===== config.mk =====
export PLATFORM = asap7
export DESIGN_NAME = histo_readout
export DESIGN_NICKNAME = d
export VERILOG_FILES = /design/src/rtl/histo_readout.sv
export SDC_FILE = /design/constraint.sdc
export NUM_CORES = 1
export LEC_CHECK = 0
export BUFFER_PORTS_ARGS = -buffer_cell BUFx2_ASAP7_75t_R
export CORE_UTILIZATION = 55
export CORNER = TC
export CTS_CLUSTER_DIAMETER = 15
export CTS_CLUSTER_SIZE = 24
export DETAILED_ROUTE_END_ITERATION = 16
export PLACE_DENSITY = 0.77
export SKIP_CTS_REPAIR_TIMING = 1
export SYNTH_ARGS = -nofsm -noshare
export SYNTH_HDL_FRONTEND = slang
export SYNTH_SLANG_ARGS = --single-unit
export TNS_END_PERCENT = 5

===== constraint.sdc =====
# times in ps, capacitances in fF
create_clock -name clk -period 430 [get_ports clk]
set_input_delay 21.5 -clock clk [delete_from_list [all_inputs] [get_ports clk]]
set_output_delay 21.5 -clock clk [all_outputs]
set_load 5 [all_outputs]

===== src/rtl/histo_readout.sv =====
// histo_readout: scans histogram RAM bins and streams header, bin words and trailer.
// Define HISTO_RO_CLEAR_EN to clear each bin as its data is captured.
module histo_readout #(
    parameter int ADDR_W     = 12,
    parameter int RAM_LAT    = 2,
    parameter int FIFO_DEPTH = 4
) (
    input  logic              clk,
    input  logic              rst,
    input  logic              start,
    input  logic              abort,
    input  logic              zs,
    input  logic [2:0]        adc_id,
    input  logic [ADDR_W-1:0] start_bin,
    input  logic [ADDR_W-1:0] stop_bin,
    output logic [ADDR_W-1:0] ram_addr,
    output logic              ram_rd,
    input  logic [31:0]       ram_data,
    output logic [ADDR_W-1:0] ram_wr_addr,
    output logic              ram_wren,
    output logic [31:0]       out_data,
    output logic              out_valid,
    input  logic              out_ready,
    output logic              busy,
    output logic              done
);
    localparam int PW = $clog2(FIFO_DEPTH);
    localparam int CW = $clog2(FIFO_DEPTH + 1);
    typedef enum logic [2:0] {IDLE, HEADER, SCAN, DRAIN, TRAILER} state_t;
    state_t            state, state_n;
    logic              zs_r;
    logic [2:0]        adc_r;
    logic [ADDR_W-1:0] start_r, stop_r, bin;
    logic [19:0]       nwords;
    logic [RAM_LAT-1:0] vld;
    logic [ADDR_W-1:0] apipe [RAM_LAT];
    logic [31:0]       mem [FIFO_DEPTH];
    logic [PW-1:0]     wp, rp;
    logic [CW-1:0]     count, outstanding;
    logic              cap, keep, push, pop, trl_xfer, issue_ok;
    logic [19:0]       sat;
    logic [31:0]       push_data;
    always_comb begin
        outstanding = '0;
        for (int i = 0; i < RAM_LAT; i++) outstanding = outstanding + CW'(vld[i]);
    end
    // Reads in flight plus queued words never exceed the FIFO, so a returning word always fits.
    assign issue_ok  = (CW+1)'(outstanding) + (CW+1)'(count) < (CW+1)'(FIFO_DEPTH);
    assign cap       = vld[RAM_LAT-1];
    assign keep      = cap && (!zs_r || ram_data != '0);
    assign sat       = ram_data[31:20] != '0 ? 20'hFFFFF : ram_data[19:0];
    assign push      = state == HEADER || keep;
    assign push_data = state == HEADER ? {8'hA5, zs_r, adc_r, 4'h0, start_r[7:0], stop_r[7:0]}
                     : zs_r ? {12'(apipe[RAM_LAT-1]), sat} : ram_data;
    assign pop       = count != '0 && out_ready;
    assign out_valid = count != '0 || state == TRAILER;
    assign out_data  = count != '0 ? mem[rp] : state == TRAILER ? {8'h5A, 4'h0, nwords} : '0;
    assign trl_xfer  = state == TRAILER && count == '0 && out_ready;
    assign busy      = state != IDLE;
    assign ram_addr  = ram_rd ? bin : '0;
`ifdef HISTO_RO_CLEAR_EN
    assign ram_wren    = cap && !abort;
    assign ram_wr_addr = ram_wren ? apipe[RAM_LAT-1] : '0;
`else
    assign ram_wren    = 1'b0;
    assign ram_wr_addr = '0;
`endif
    always_comb begin
        state_n = state;
        ram_rd  = 1'b0;
        case (state)
            IDLE:    if (start) state_n = HEADER;
            HEADER:  state_n = stop_r < start_r ? TRAILER : SCAN;
            SCAN: begin
                ram_rd = issue_ok;
                if (issue_ok && bin == stop_r) state_n = DRAIN;
            end
            DRAIN:   if (outstanding == '0) state_n = TRAILER;
            TRAILER: if (trl_xfer) state_n = IDLE;
            default: state_n = IDLE;
        endcase
        if (abort) begin
            state_n = IDLE;
            ram_rd  = 1'b0;
        end
    end
    always_ff @(posedge clk) begin
        if (rst) begin
            state   <= IDLE;
            zs_r    <= 1'b0;
            adc_r   <= '0;
            start_r <= '0;
            stop_r  <= '0;
            bin     <= '0;
            nwords  <= '0;
            vld     <= '0;
            wp      <= '0;
            rp      <= '0;
            count   <= '0;
            done    <= 1'b0;
            for (int i = 0; i < RAM_LAT; i++) apipe[i] <= '0;
        end else begin
            state <= state_n;
            done  <= trl_xfer && !abort;
            if (state == IDLE && start && !abort) begin
                zs_r    <= zs;
                adc_r   <= adc_id;
                start_r <= start_bin;
                stop_r  <= stop_bin;
                bin     <= start_bin;
                nwords  <= '0;
            end else if (ram_rd) begin
                bin <= bin + 1'b1;
            end
            if (keep && !abort) nwords <= nwords + 1'b1;
            vld[0]   <= ram_rd;
            apipe[0] <= bin;
            for (int i = 1; i < RAM_LAT; i++) begin
                vld[i]   <= vld[i-1];
                apipe[i] <= apipe[i-1];
            end
            if (abort) begin
                vld   <= '0;
                wp    <= '0;
                rp    <= '0;
                count <= '0;
            end else begin
                if (push) wp <= wp == PW'(FIFO_DEPTH - 1) ? '0 : wp + 1'b1;
                if (pop) rp <= rp == PW'(FIFO_DEPTH - 1) ? '0 : rp + 1'b1;
                count <= count + CW'(push) - CW'(pop);
            end
        end
    end
    always_ff @(posedge clk) begin
        if (push) mem[wp] <= push_data;
    end
endmodule

==> results of run 1 <==
per-stage QoR:
step	setup slack, ps	util, %	cell area, um2	hold WS (ps)
final	8.58	62.9	185	0.307
after CTS	-10.0	59.7	175	-44.2
after global routing	2.22	62.9	185	0.150
after floorplan	31.6	-	166	23.6
after global placement	45.2	58.8	173	49.0
after detailed placement	40.8	58.8	173	49.3
cell type report:
type / instances / area share, %
clock inverters: 1 / 0.221
inverters: 134 / 3.18
flip-flops and latches: 227 / 35.8
multi-input cells: 841 / 46.0
well taps: 126 / 1.99
clock buffers: 17 / 1.27
repair buffers: 274 / 11.2
tie cells: 13 / 0.308
state kept, by name, summed over array words and instances (netlist names), 12 cells and up, named ones only:
name and count:
apipe 24, bin 12, mem 128, nwords 20
start_r 12, stop_r 12
worst min-delay path: cells and delay by family:
kind / cells / cell delay [ps]
buffers and inverters: 2 / 36
and+or+nand+nor: 1 / 25
AOI/OAI and AO/OA: 2 / 21
path summary, 6_finish.rpt:
path,slack [ps],end,depth (start not counted),start
min reg2reg,47,apipe[0][18],1,apipe[0][6]
min,0.3,nwords[19],5,rst
max reg2reg,42,count[2],10,zs_r
max,9,out_data[9],6,register
layer usage:
layer	GRT usage (%)	up-vias
M1	-	4719
M2	27.1	6495
M3	22.2	730
M4	2.38	91
M5	1.97	0
M6	0	0
M7	0	-
logic make-up after synthesis:
| family | count (synthesis) | share of synthesized area (%) |
|---|---|---|
| simple gates | 414 | 22.4 |
| buf+inv | 245 | 8.56 |
| other cells | 1 | 0.0264 |
| xor+xnor | 30 | 2.91 |
| fa+ha+maj | 5 | 0.441 |
| flops | 227 | 40.0 |
| compound gates | 392 | 25.7 |
cells in the final DEF (no fill, tap or decap), types with 11 or more instances in the layout:
| cell | n |
|---|---|
| NOR2x1 | 97 |
| BUFx3 | 31 |
| OR2x2 | 20 |
| DFFHQNx1 | 226 |
| OR4x1 | 24 |
| BUFx2 | 244 |
| AND3x1 | 21 |
| AND2x2 | 71 |
| NAND2x1 | 143 |
| OAI21x1 | 11 |
| AO21x1 | 108 |
| AOI22x1 | 19 |
| AOI21x1 | 21 |
| TIELOx1 | 13 |
| INVx1 | 133 |
| OA21x2 | 121 |
| OAI22x1 | 21 |
| OR3x1 | 25 |
| OA211x2 | 75 |
| XOR2x2 | 18 |
| XNOR2x2 | 12 |
where the power goes:
group / internal (uW) / leakage [uW] / switching [uW]
sequential: 740 / 0.0503 / 59.2
combinational: 262 / 0.114 / 203
clock: 105 / 0.00326 / 191
==> impl_metrics.csv, run 1 <==
group,metric,value,unit
run_status,status,"completed",
timing,finClkSkew,6.36,ps
timing,setup_viol,0,
worst_setup_path,slowest_delay,113,ps
timing,worstMarginPinSlew,199,ps
route,wl,3600,um
timing,hold_viol_final,0,
logic_synthesis,ys_seq_area_share,40.0,%
logic_synthesis,ys_types,37,
route,m3_length,1770,um
worst_setup_path,worstPathRequired,409,ps
final_layout,drive_gt1_share,41.1,%
job,cap_violations,0,
power_and_ir_drop,powerDensity,8440,nW/um2
final_layout,synthToLayoutAreaGrowth,11.8,%
worst_setup_path,cpMaxStageDelayCell,"DFFHQNx3",
cts,cts_root_buf,"BUFx4",
grt,grt_max_degree,54,
timing,drv_slew,0,
worst_setup_path,cp_cell_sequence,"BUFx10 > AND2x2 > AO21x1 > OA21x2 > OAI22x1 > BUFx2",
final_layout,n_antenna_cell,0,
logic_synthesis,synth_top_area_share,40.0,%
worst_setup_path,critPathKind,"register to output port",
timing,fin_crit_sh,98.0,%
route,firstDrtPassIters,4,
grt,gr-usage-all-layers,11.0,%
power_and_ir_drop,ir_drop,4240,uV
grt,overflow,0,
cts,clock_path_buffers,3,
timing,rsz0062_at_grt,"no",
route,wl_per_cell,2.20,um
worst_setup_path,cp_data_arrival_time,400,ps
logic_synthesis,yosysMostFrequentCell,"DFFHQNx1",
grt,grt_pass1_wl,5270,um
final_layout,final_cells,1633,
placed_design,gp_congestion,0.566,
placed_design,dp_hpwl,2500,um
route,drcViolationCount,0,
route,routed.top_layer,"M5",
worst_setup_path,worstPathMaxFanout,36,
route,wl_m4,346,um
worst_setup_path,start_kind,"register",
die,ios,126,
timing,final.min_clock_period,421,ps
cts,cts_tree,"built",
logic_synthesis,ys.flop_type,"DFFHQNx1",
logic_synthesis,synth_seq_cells,227,
route,drt_iter0_drc,371,
cts,h-tree-depth,1,
cts,clkSlewWorstSetupHoldPaths,27,ps
logic_synthesis,synth_area_per_cell,0.126,um2
route,vias,12000,
placed_design,place_inst,1487,
route,wl_m2,1400,um
timing,fin_setup_tns,0,ps
grt,grt_pass1_vias,10100,
route,vias_per_cell,7.37,
die,die_w,19.3,um
timing,fmax,2.37,GHz
timing,slew-limit-headroom,37.7,%
worst_setup_path,cpLargestDelayFamily,"flip-flops",
die,core_area,294,um2
logic_synthesis,synth_top_cells_by_count,"DFFHQNx1, NAND2x1, INVx1, OA21x2, AO21x1",
logic_synthesis,postSynthCellCount,1314,
final_layout,finalNetCount,1570,
final_layout,area.sequential,66.2,um2
cts,cts_made_buffers,13,
logic_synthesis,yosysTopAreaCell,"DFFHQNx1",
die,die-area,374,um2
logic_synthesis,syn_area,165,um2
placed_design,io_buffers,112,
die,rows,63,
hold_path,min_path_type,"primary input to register",
final_layout,fillers,1533,
logic_synthesis,synthTopCellsByArea,"DFFHQNx1, NAND2x1, OA21x2",
power_and_ir_drop,leakagePower,0.168,uW
logic_synthesis,yosysWarnings,1,
cts,clkSinkCount,227,
logic_synthesis,async_reset_ff_share,0,%
die,dieHeight,19.3,um
route,ant_nets,0,
cts,clk_latency,90,ps
worst_setup_path,worst_setup_path_end_kind,"output port",
power_and_ir_drop,finalPower,1560,uW
die,start_util,56.3,%
worst_setup_path,crit_buf_inv,2,
final_layout,multi_input_area,85.1,um2
No activity file was read; power rests on OpenSTA's default activity.
==> run 2: changes to the inputs <==
Settings changed: ABC_AREA set to 1, PLACE_DENSITY 0.77 to 0.76.
==> run 2 against run 1 <==
Effect of this change: critical path depth is the same; sequential share of layout area shrank 1.8 points; first-iteration DRC count shrank 29%; largest cell class unchanged; maximum frequency grew 2.4%; global-route usage grew 0.31 points; hold slack gained 0.58 ps; critical path type unchanged.
==> impl_metrics.csv, run 2 <==
group,metric,value,unit
run_status,status,"completed",
final_layout,fillers,1626,
final_layout,finalNetCount,1655,
cts,cts_tree,"built",
final_layout,postLayoutCoreUtil,62.4,%
worst_setup_path,start_kind,"register",
logic_synthesis,postSynthCellCount,1393,
die,rows,65,
die,die_w,19.8,um
grt,gr-usage-all-layers,11.3,%
hold_path,worstHoldStart,"ram_data[6]",
placed_design,io_buffers,112,
logic_synthesis,synth_top_cells_by_count,"DFFHQNx1, AO21x1, NAND2x1, OA21x2, OAI21x1",
final_layout,regMostFlops,"mem",
cts,clkSlewWorstSetupHoldPaths,28,ps
logic_synthesis,synth_area_per_cell,0.126,um2
grt,grt_pass1_vias,11000,
final_layout,drive_gt1_share,31.6,%
logic_synthesis,synth_seq_cells,227,
hold_path,holdPathStages,5,
timing,rsz0062_at_grt,"no",
final_layout,synthToLayoutAreaGrowth,11.2,%
die,start_util,56.1,%
final_layout,final_common_cell,"BUFx2",
logic_synthesis,async_reset_ff_share,0,%
die,core_area,312,um2
die,ios,126,
route,wl_per_cell,2.24,um
timing,setup_viol,0,
final_layout,top_regs,"mem x128, apipe x24, nwords x20",
cts,clkSinkCount,227,
timing,finalWorstSetupSlack,18.4,ps
placed_design,dp_hpwl,2650,um
worst_setup_path,critPathKind,"register to output port",
grt,overflow,0,
final_layout,n_antenna_cell,0,
route,firstDrtPassIters,4,
route,ant_nets,0,
power_and_ir_drop,leakagePower,0.177,uW
timing,finClkSkew,7.73,ps
hold_path,min_path_type,"primary input to register",
logic_synthesis,ys.flop_type,"DFFHQNx1",
timing,drv_slew,0,
worst_setup_path,worstPathRequired,409,ps
placed_design,gp_congestion,0.570,
logic_synthesis,synth_top_area_share,37.8,%
power_and_ir_drop,finalPower,1630,uW
die,die-area,394,um2
placed_design,dp_worst_setup_slack,75.9,ps
cts,cts_root_buf,"BUFx4",
hold_path,holdPathEnd,"mem[2][6]",
grt,grt_pass1_wl,5760,um
logic_synthesis,ys_seq_area_share,37.8,%
grt,grt_max_degree,65,
timing,fmax,2.43,GHz
timing,worstMarginPinSlew,244,ps
final_layout,multi_input_area,95.1,um2
logic_synthesis,synthTopCellsByArea,"DFFHQNx1, OAI21x1, OA21x2",
die,dieHeight,19.8,um
power_and_ir_drop,ir_drop,3360,uV
timing,fin_crit_sh,95.7,%
worst_setup_path,worst_setup_path_end_kind,"output port",
timing,slew-limit-headroom,23.7,%
route,vias_per_cell,7.41,
worst_setup_path,reg2reg_slack,70,ps
worst_setup_path,cp_data_arrival_time,390,ps
timing,whs,0.886,ps
timing,fin_setup_tns,0,ps
job,cap_violations,0,
worst_setup_path,r2r_cells,6,
logic_synthesis,syn_area,175,um2
route,wl,3860,um
timing,hold_viol_final,0,
route,vias,12800,
logic_synthesis,yosysTopAreaCell,"DFFHQNx1",
power_and_ir_drop,powerDensity,8350,nW/um2
route,drt_iter0_drc,263,
final_layout,area.sequential,66.2,um2
cts,clock_path_buffers,3,
worst_setup_path,regToRegStartpoint,"zs_r",
cts,clk_latency,92,ps
cts,h-tree-depth,1,
worst_setup_path,worstPathMaxFanout,16,
final_layout,final_cell_mix,"BUFx2, DFFHQNx1, AO21x1",
worst_setup_path,worst_r2r_endpoint,"mem[0][14]",
logic_synthesis,ys_types,36,
timing,final.min_clock_period,412,ps
logic_synthesis,yosysWarnings,1,
route,drcViolationCount,0,
cts,cts_made_buffers,13,
logic_synthesis,yosysMostFrequentCell,"DFFHQNx1",
final_layout,largest_register_ffs,128,
==> run 2: cell types whose count changed in the layout (fill, tap and decap cells not counted), moves of 22 or more <==
cell | before | now
OAI21x1 | 11 | 138
OA211x2 | 75 | 6
AND2x2 | 71 | 25
AO21x1 | 108 | 153
NOR2x1 | 97 | 133
AOI21x1 | 21 | 54
OA21x2 | 121 | 143
==> run 2: metal layers <==
metal	part of all wire (%)	routed length, um	global-route usage (%)	vias to the layer above
M3	48	1850	22.7	814
M1	-	-	-	5008
M2	38	1470	28.4	6834
M6	0	0	0	0
M5	2.4	93	1.51	0
M4	11	437	2.36	102
M7	0	0	0	-
==> run 2: per-stage QoR <==
step / instance area (um2) / cells
2_1_floorplan: 176 / 1405
3_3_place_gp: 182 / 1572
3_5_place_dp: 182 / 1572
4_1_cts: 185 / 1589
5_1_grt: 195 / 1721
6_report: 195 / 1721
==> run 2: kinds of logic (layout without fill, tap and decap cells) <==
logic type                 Yosys count  in the layout  share of synthesized area (%)
other                                1             13                         0.0250
adders and majority gates            2              2                          0.192
buffers and inverters              233            419                           7.83
DFF                                227            227                           37.8
and+or+nand+nor                    366            366                           19.2
xor gates and xnor gates            21             21                           1.92
AOI/OAI and AO/OA                  543            543                           33.0
==> run 2: critical path, stage by stage, from the launching register on <==
cell and delay (ps):
DFFHQNx2 80, INVx1 31, OR3x1 40, NOR2x2 32, BUFx3 40, AO32x1 41, BUFx2 30
==> run 2: cell type report <==
cell class	instances	area share, %
tie cells	13	0.292
inverters	127	2.88
repair buffers	275	10.6
clock inverters	1	0.210
well taps	130	1.95
flip-flops and latches	227	34.0
multi-input cells	932	48.9
clock buffers	16	1.17
==> run 2: worst max-delay path by stage <==
stage	depth (start not counted)	from	slack, ps	end
global route	6	state[1]	5	out_data[4]
finish	6	state[1]	18	out_data[16]
global placement	6	zs_r	78	mem[1][1]
floorplan	11	zs_r	77	count[1]
detailed placement	6	zs_r	76	mem[1][8]
CTS	6	state[1]	-5	out_data[3]
==> run 2: where the power goes <==
part	internal, uW	total [uW]	switching [uW]
Sequential	781	841	59.9
Combinational	224	489	265
Clock	103	296	193
Total	1110	1630	518
==> run 3: changes to the inputs <==
Settings changed: CORE_MARGIN set to 1.2, CTS_CLUSTER_SIZE 24 to unset, GPL_TIMING_DRIVEN set to 0.
==> run 3 against run 2 <==
Effect of this change: core utilization increased by 4.3 points; sequential share of layout area down 2.2 points; design area increased by 6.9%; setup slack worse by 3.3 ps; register-to-register slack got worse by 22 ps; critical path type unchanged; highest routed layer unchanged.
==> impl_metrics.csv, run 3 (same netlist as run 2, synthesis figures left out) <==
group,metric,value,unit
cts,clk_latency,100,ps
final_layout,n_antenna_cell,0,
timing,worstMarginPinSlew,127,ps
die,ios,126,
final_layout,top_regs,"mem x128, apipe x24, nwords x20",
final_layout,final_common_cell,"BUFx2",
worst_setup_path,r2r_cells,11,
power_and_ir_drop,leakagePower,0.196,uW
final_layout,drive_gt1_share,37.4,%
job,cap_violations,0,
run_status,status,"completed",
final_layout,design_area,208,um2
cts,cts_tree,"built",
route,drcViolationCount,0,
placed_design,gp_congestion,0.593,
cts,clkSlewWorstSetupHoldPaths,16,ps
route,wl_per_cell,2.35,um
cts,clock_path_buffers,3,
die,start_util,56.1,%
worst_setup_path,reg2reg_slack,48,ps
final_layout,largest_register_ffs,128,
worst_setup_path,regToRegStartpoint,"zs_r",
route,firstDrtPassIters,4,
timing,fin_crit_sh,96.5,%
power_and_ir_drop,powerDensity,9240,nW/um2
final_layout,final_cells,1871,
hold_path,holdPathStages,5,
die,die-area,410,um2
power_and_ir_drop,finalPower,1920,uW
grt,grt_pass1_wl,6320,um
route,wl,4400,um
cts,cts_root_buf,"BUFx4",
die,dieHeight,20.2,um
placed_design,place_inst,1647,
worst_setup_path,worstPathRequired,409,ps
worst_setup_path,crit_end,"ram_addr[2]",
worst_setup_path,worst_r2r_endpoint,"count[1]",
route,drt_iter0_drc,305,
grt,grt_max_degree,14,
final_layout,postLayoutCoreUtil,66.8,%
route,ant_nets,0,
worst_setup_path,critPathKind,"register to output port",
timing,drv_slew,0,
cts,clkSinkCount,227,
die,core_area,312,um2
worst_setup_path,worstPathMaxFanout,10,
cts,cts_made_buffers,28,
route,vias_per_cell,7.33,
cts,h-tree-depth,1,
timing,slew-limit-headroom,60.4,%
placed_design,place_area,187,um2
hold_path,min_path_type,"primary input to register",
timing,hold_viol_final,0,
final_layout,fillers,1669,
route,vias,13700,
timing,finClkSkew,7.00,ps
grt,gr-usage-all-layers,12.1,%
timing,fin_setup_tns,0,ps
timing,fmax,2.41,GHz
timing,final.min_clock_period,415,ps
placed_design,dp_hpwl,3250,um
final_layout,finalNetCount,1786,
worst_setup_path,start_kind,"register",
power_and_ir_drop,ir_drop,3570,uV
timing,setup_viol,0,
final_layout,final_cell_mix,"BUFx2, DFFHQNx1, AO21x1",
worst_setup_path,worst_setup_path_end_kind,"output port",
grt,overflow,0,
grt,grt_pass1_vias,11700,
final_layout,synthToLayoutAreaGrowth,18.9,%
die,die_w,20.2,um
worst_setup_path,cp_data_arrival_time,393,ps
die,rows,65,
worst_setup_path,setup.worst_path.start,"state[1]",
placed_design,io_buffers,112,
final_layout,regMostFlops,"mem",
==> run 3: cell types whose count changed in the layout (fill, tap and decap cells not counted), sizes merged <==
cell and delta:
BUF +149, INV +2, CKINVDC -1
==> run 3: worst min-delay path by stage <==
stage | startpoint | endpoint | slack [ps]
2_1_floorplan | out_ready | done | 24
3_3_place_gp | stop_bin[8] | stop_r[8] | 49
3_5_place_dp | apipe[0][1] | apipe[0][13] | 49
4_1_cts | stop_bin[9] | stop_r[9] | -59
5_1_grt | ram_data[2] | mem[3][2] | -0.2
6_report | ram_data[4] | mem[3][4] | 2
==> run 3: power breakdown <==
part	total, uW	internal [uW]	switching (uW)
Sequential	844	788	56.1
Combinational	514	236	277
Clock	565	334	231
==> run 3: layer usage <==
metal | GRT usage [%] | wire length, um
M2 | 28.1 | 1570
M3 | 25.5 | 2200
M4 | 2.88 | 504
M5 | 2.12 | 124
M6 | 0 | 0
M7 | 0 | 0
==> run 3: final cells by class <==
class / count / area, um2 / share of cell area [%]
Clock inverter: 2 / 0.146 / 0.0700
Clock buffer: 49 / 7.64 / 3.67
Buffer: 106 / 8.15 / 3.92
Timing Repair Buffer: 285 / 20.8 / 9.98
Sequential cell: 227 / 66.2 / 31.8
Multi-Input combinational cell: 932 / 95.3 / 45.8
Tap cell: 130 / 3.79 / 1.82
Inverter: 127 / 5.58 / 2.68
Tie cell: 13 / 0.569 / 0.273
==> run 3: stage by stage <==
step                setup WS, ps  hold slack, ps
global route               -1.37          -0.186
CTS                        -12.5           -58.7
global placement            49.7            49.0
detailed placement          48.7            49.2
floorplan                   76.8            24.1
finish                      15.1            2.17
==> run 3: critical path, cell delays in order (launching register included) <==
cell and delay (ps):
DFFHQNx1 50, BUFx2 32, INVx1 25, AND3x1 37
NAND3x2 44, BUFx2 51, NOR2x1 19, BUFx2 32
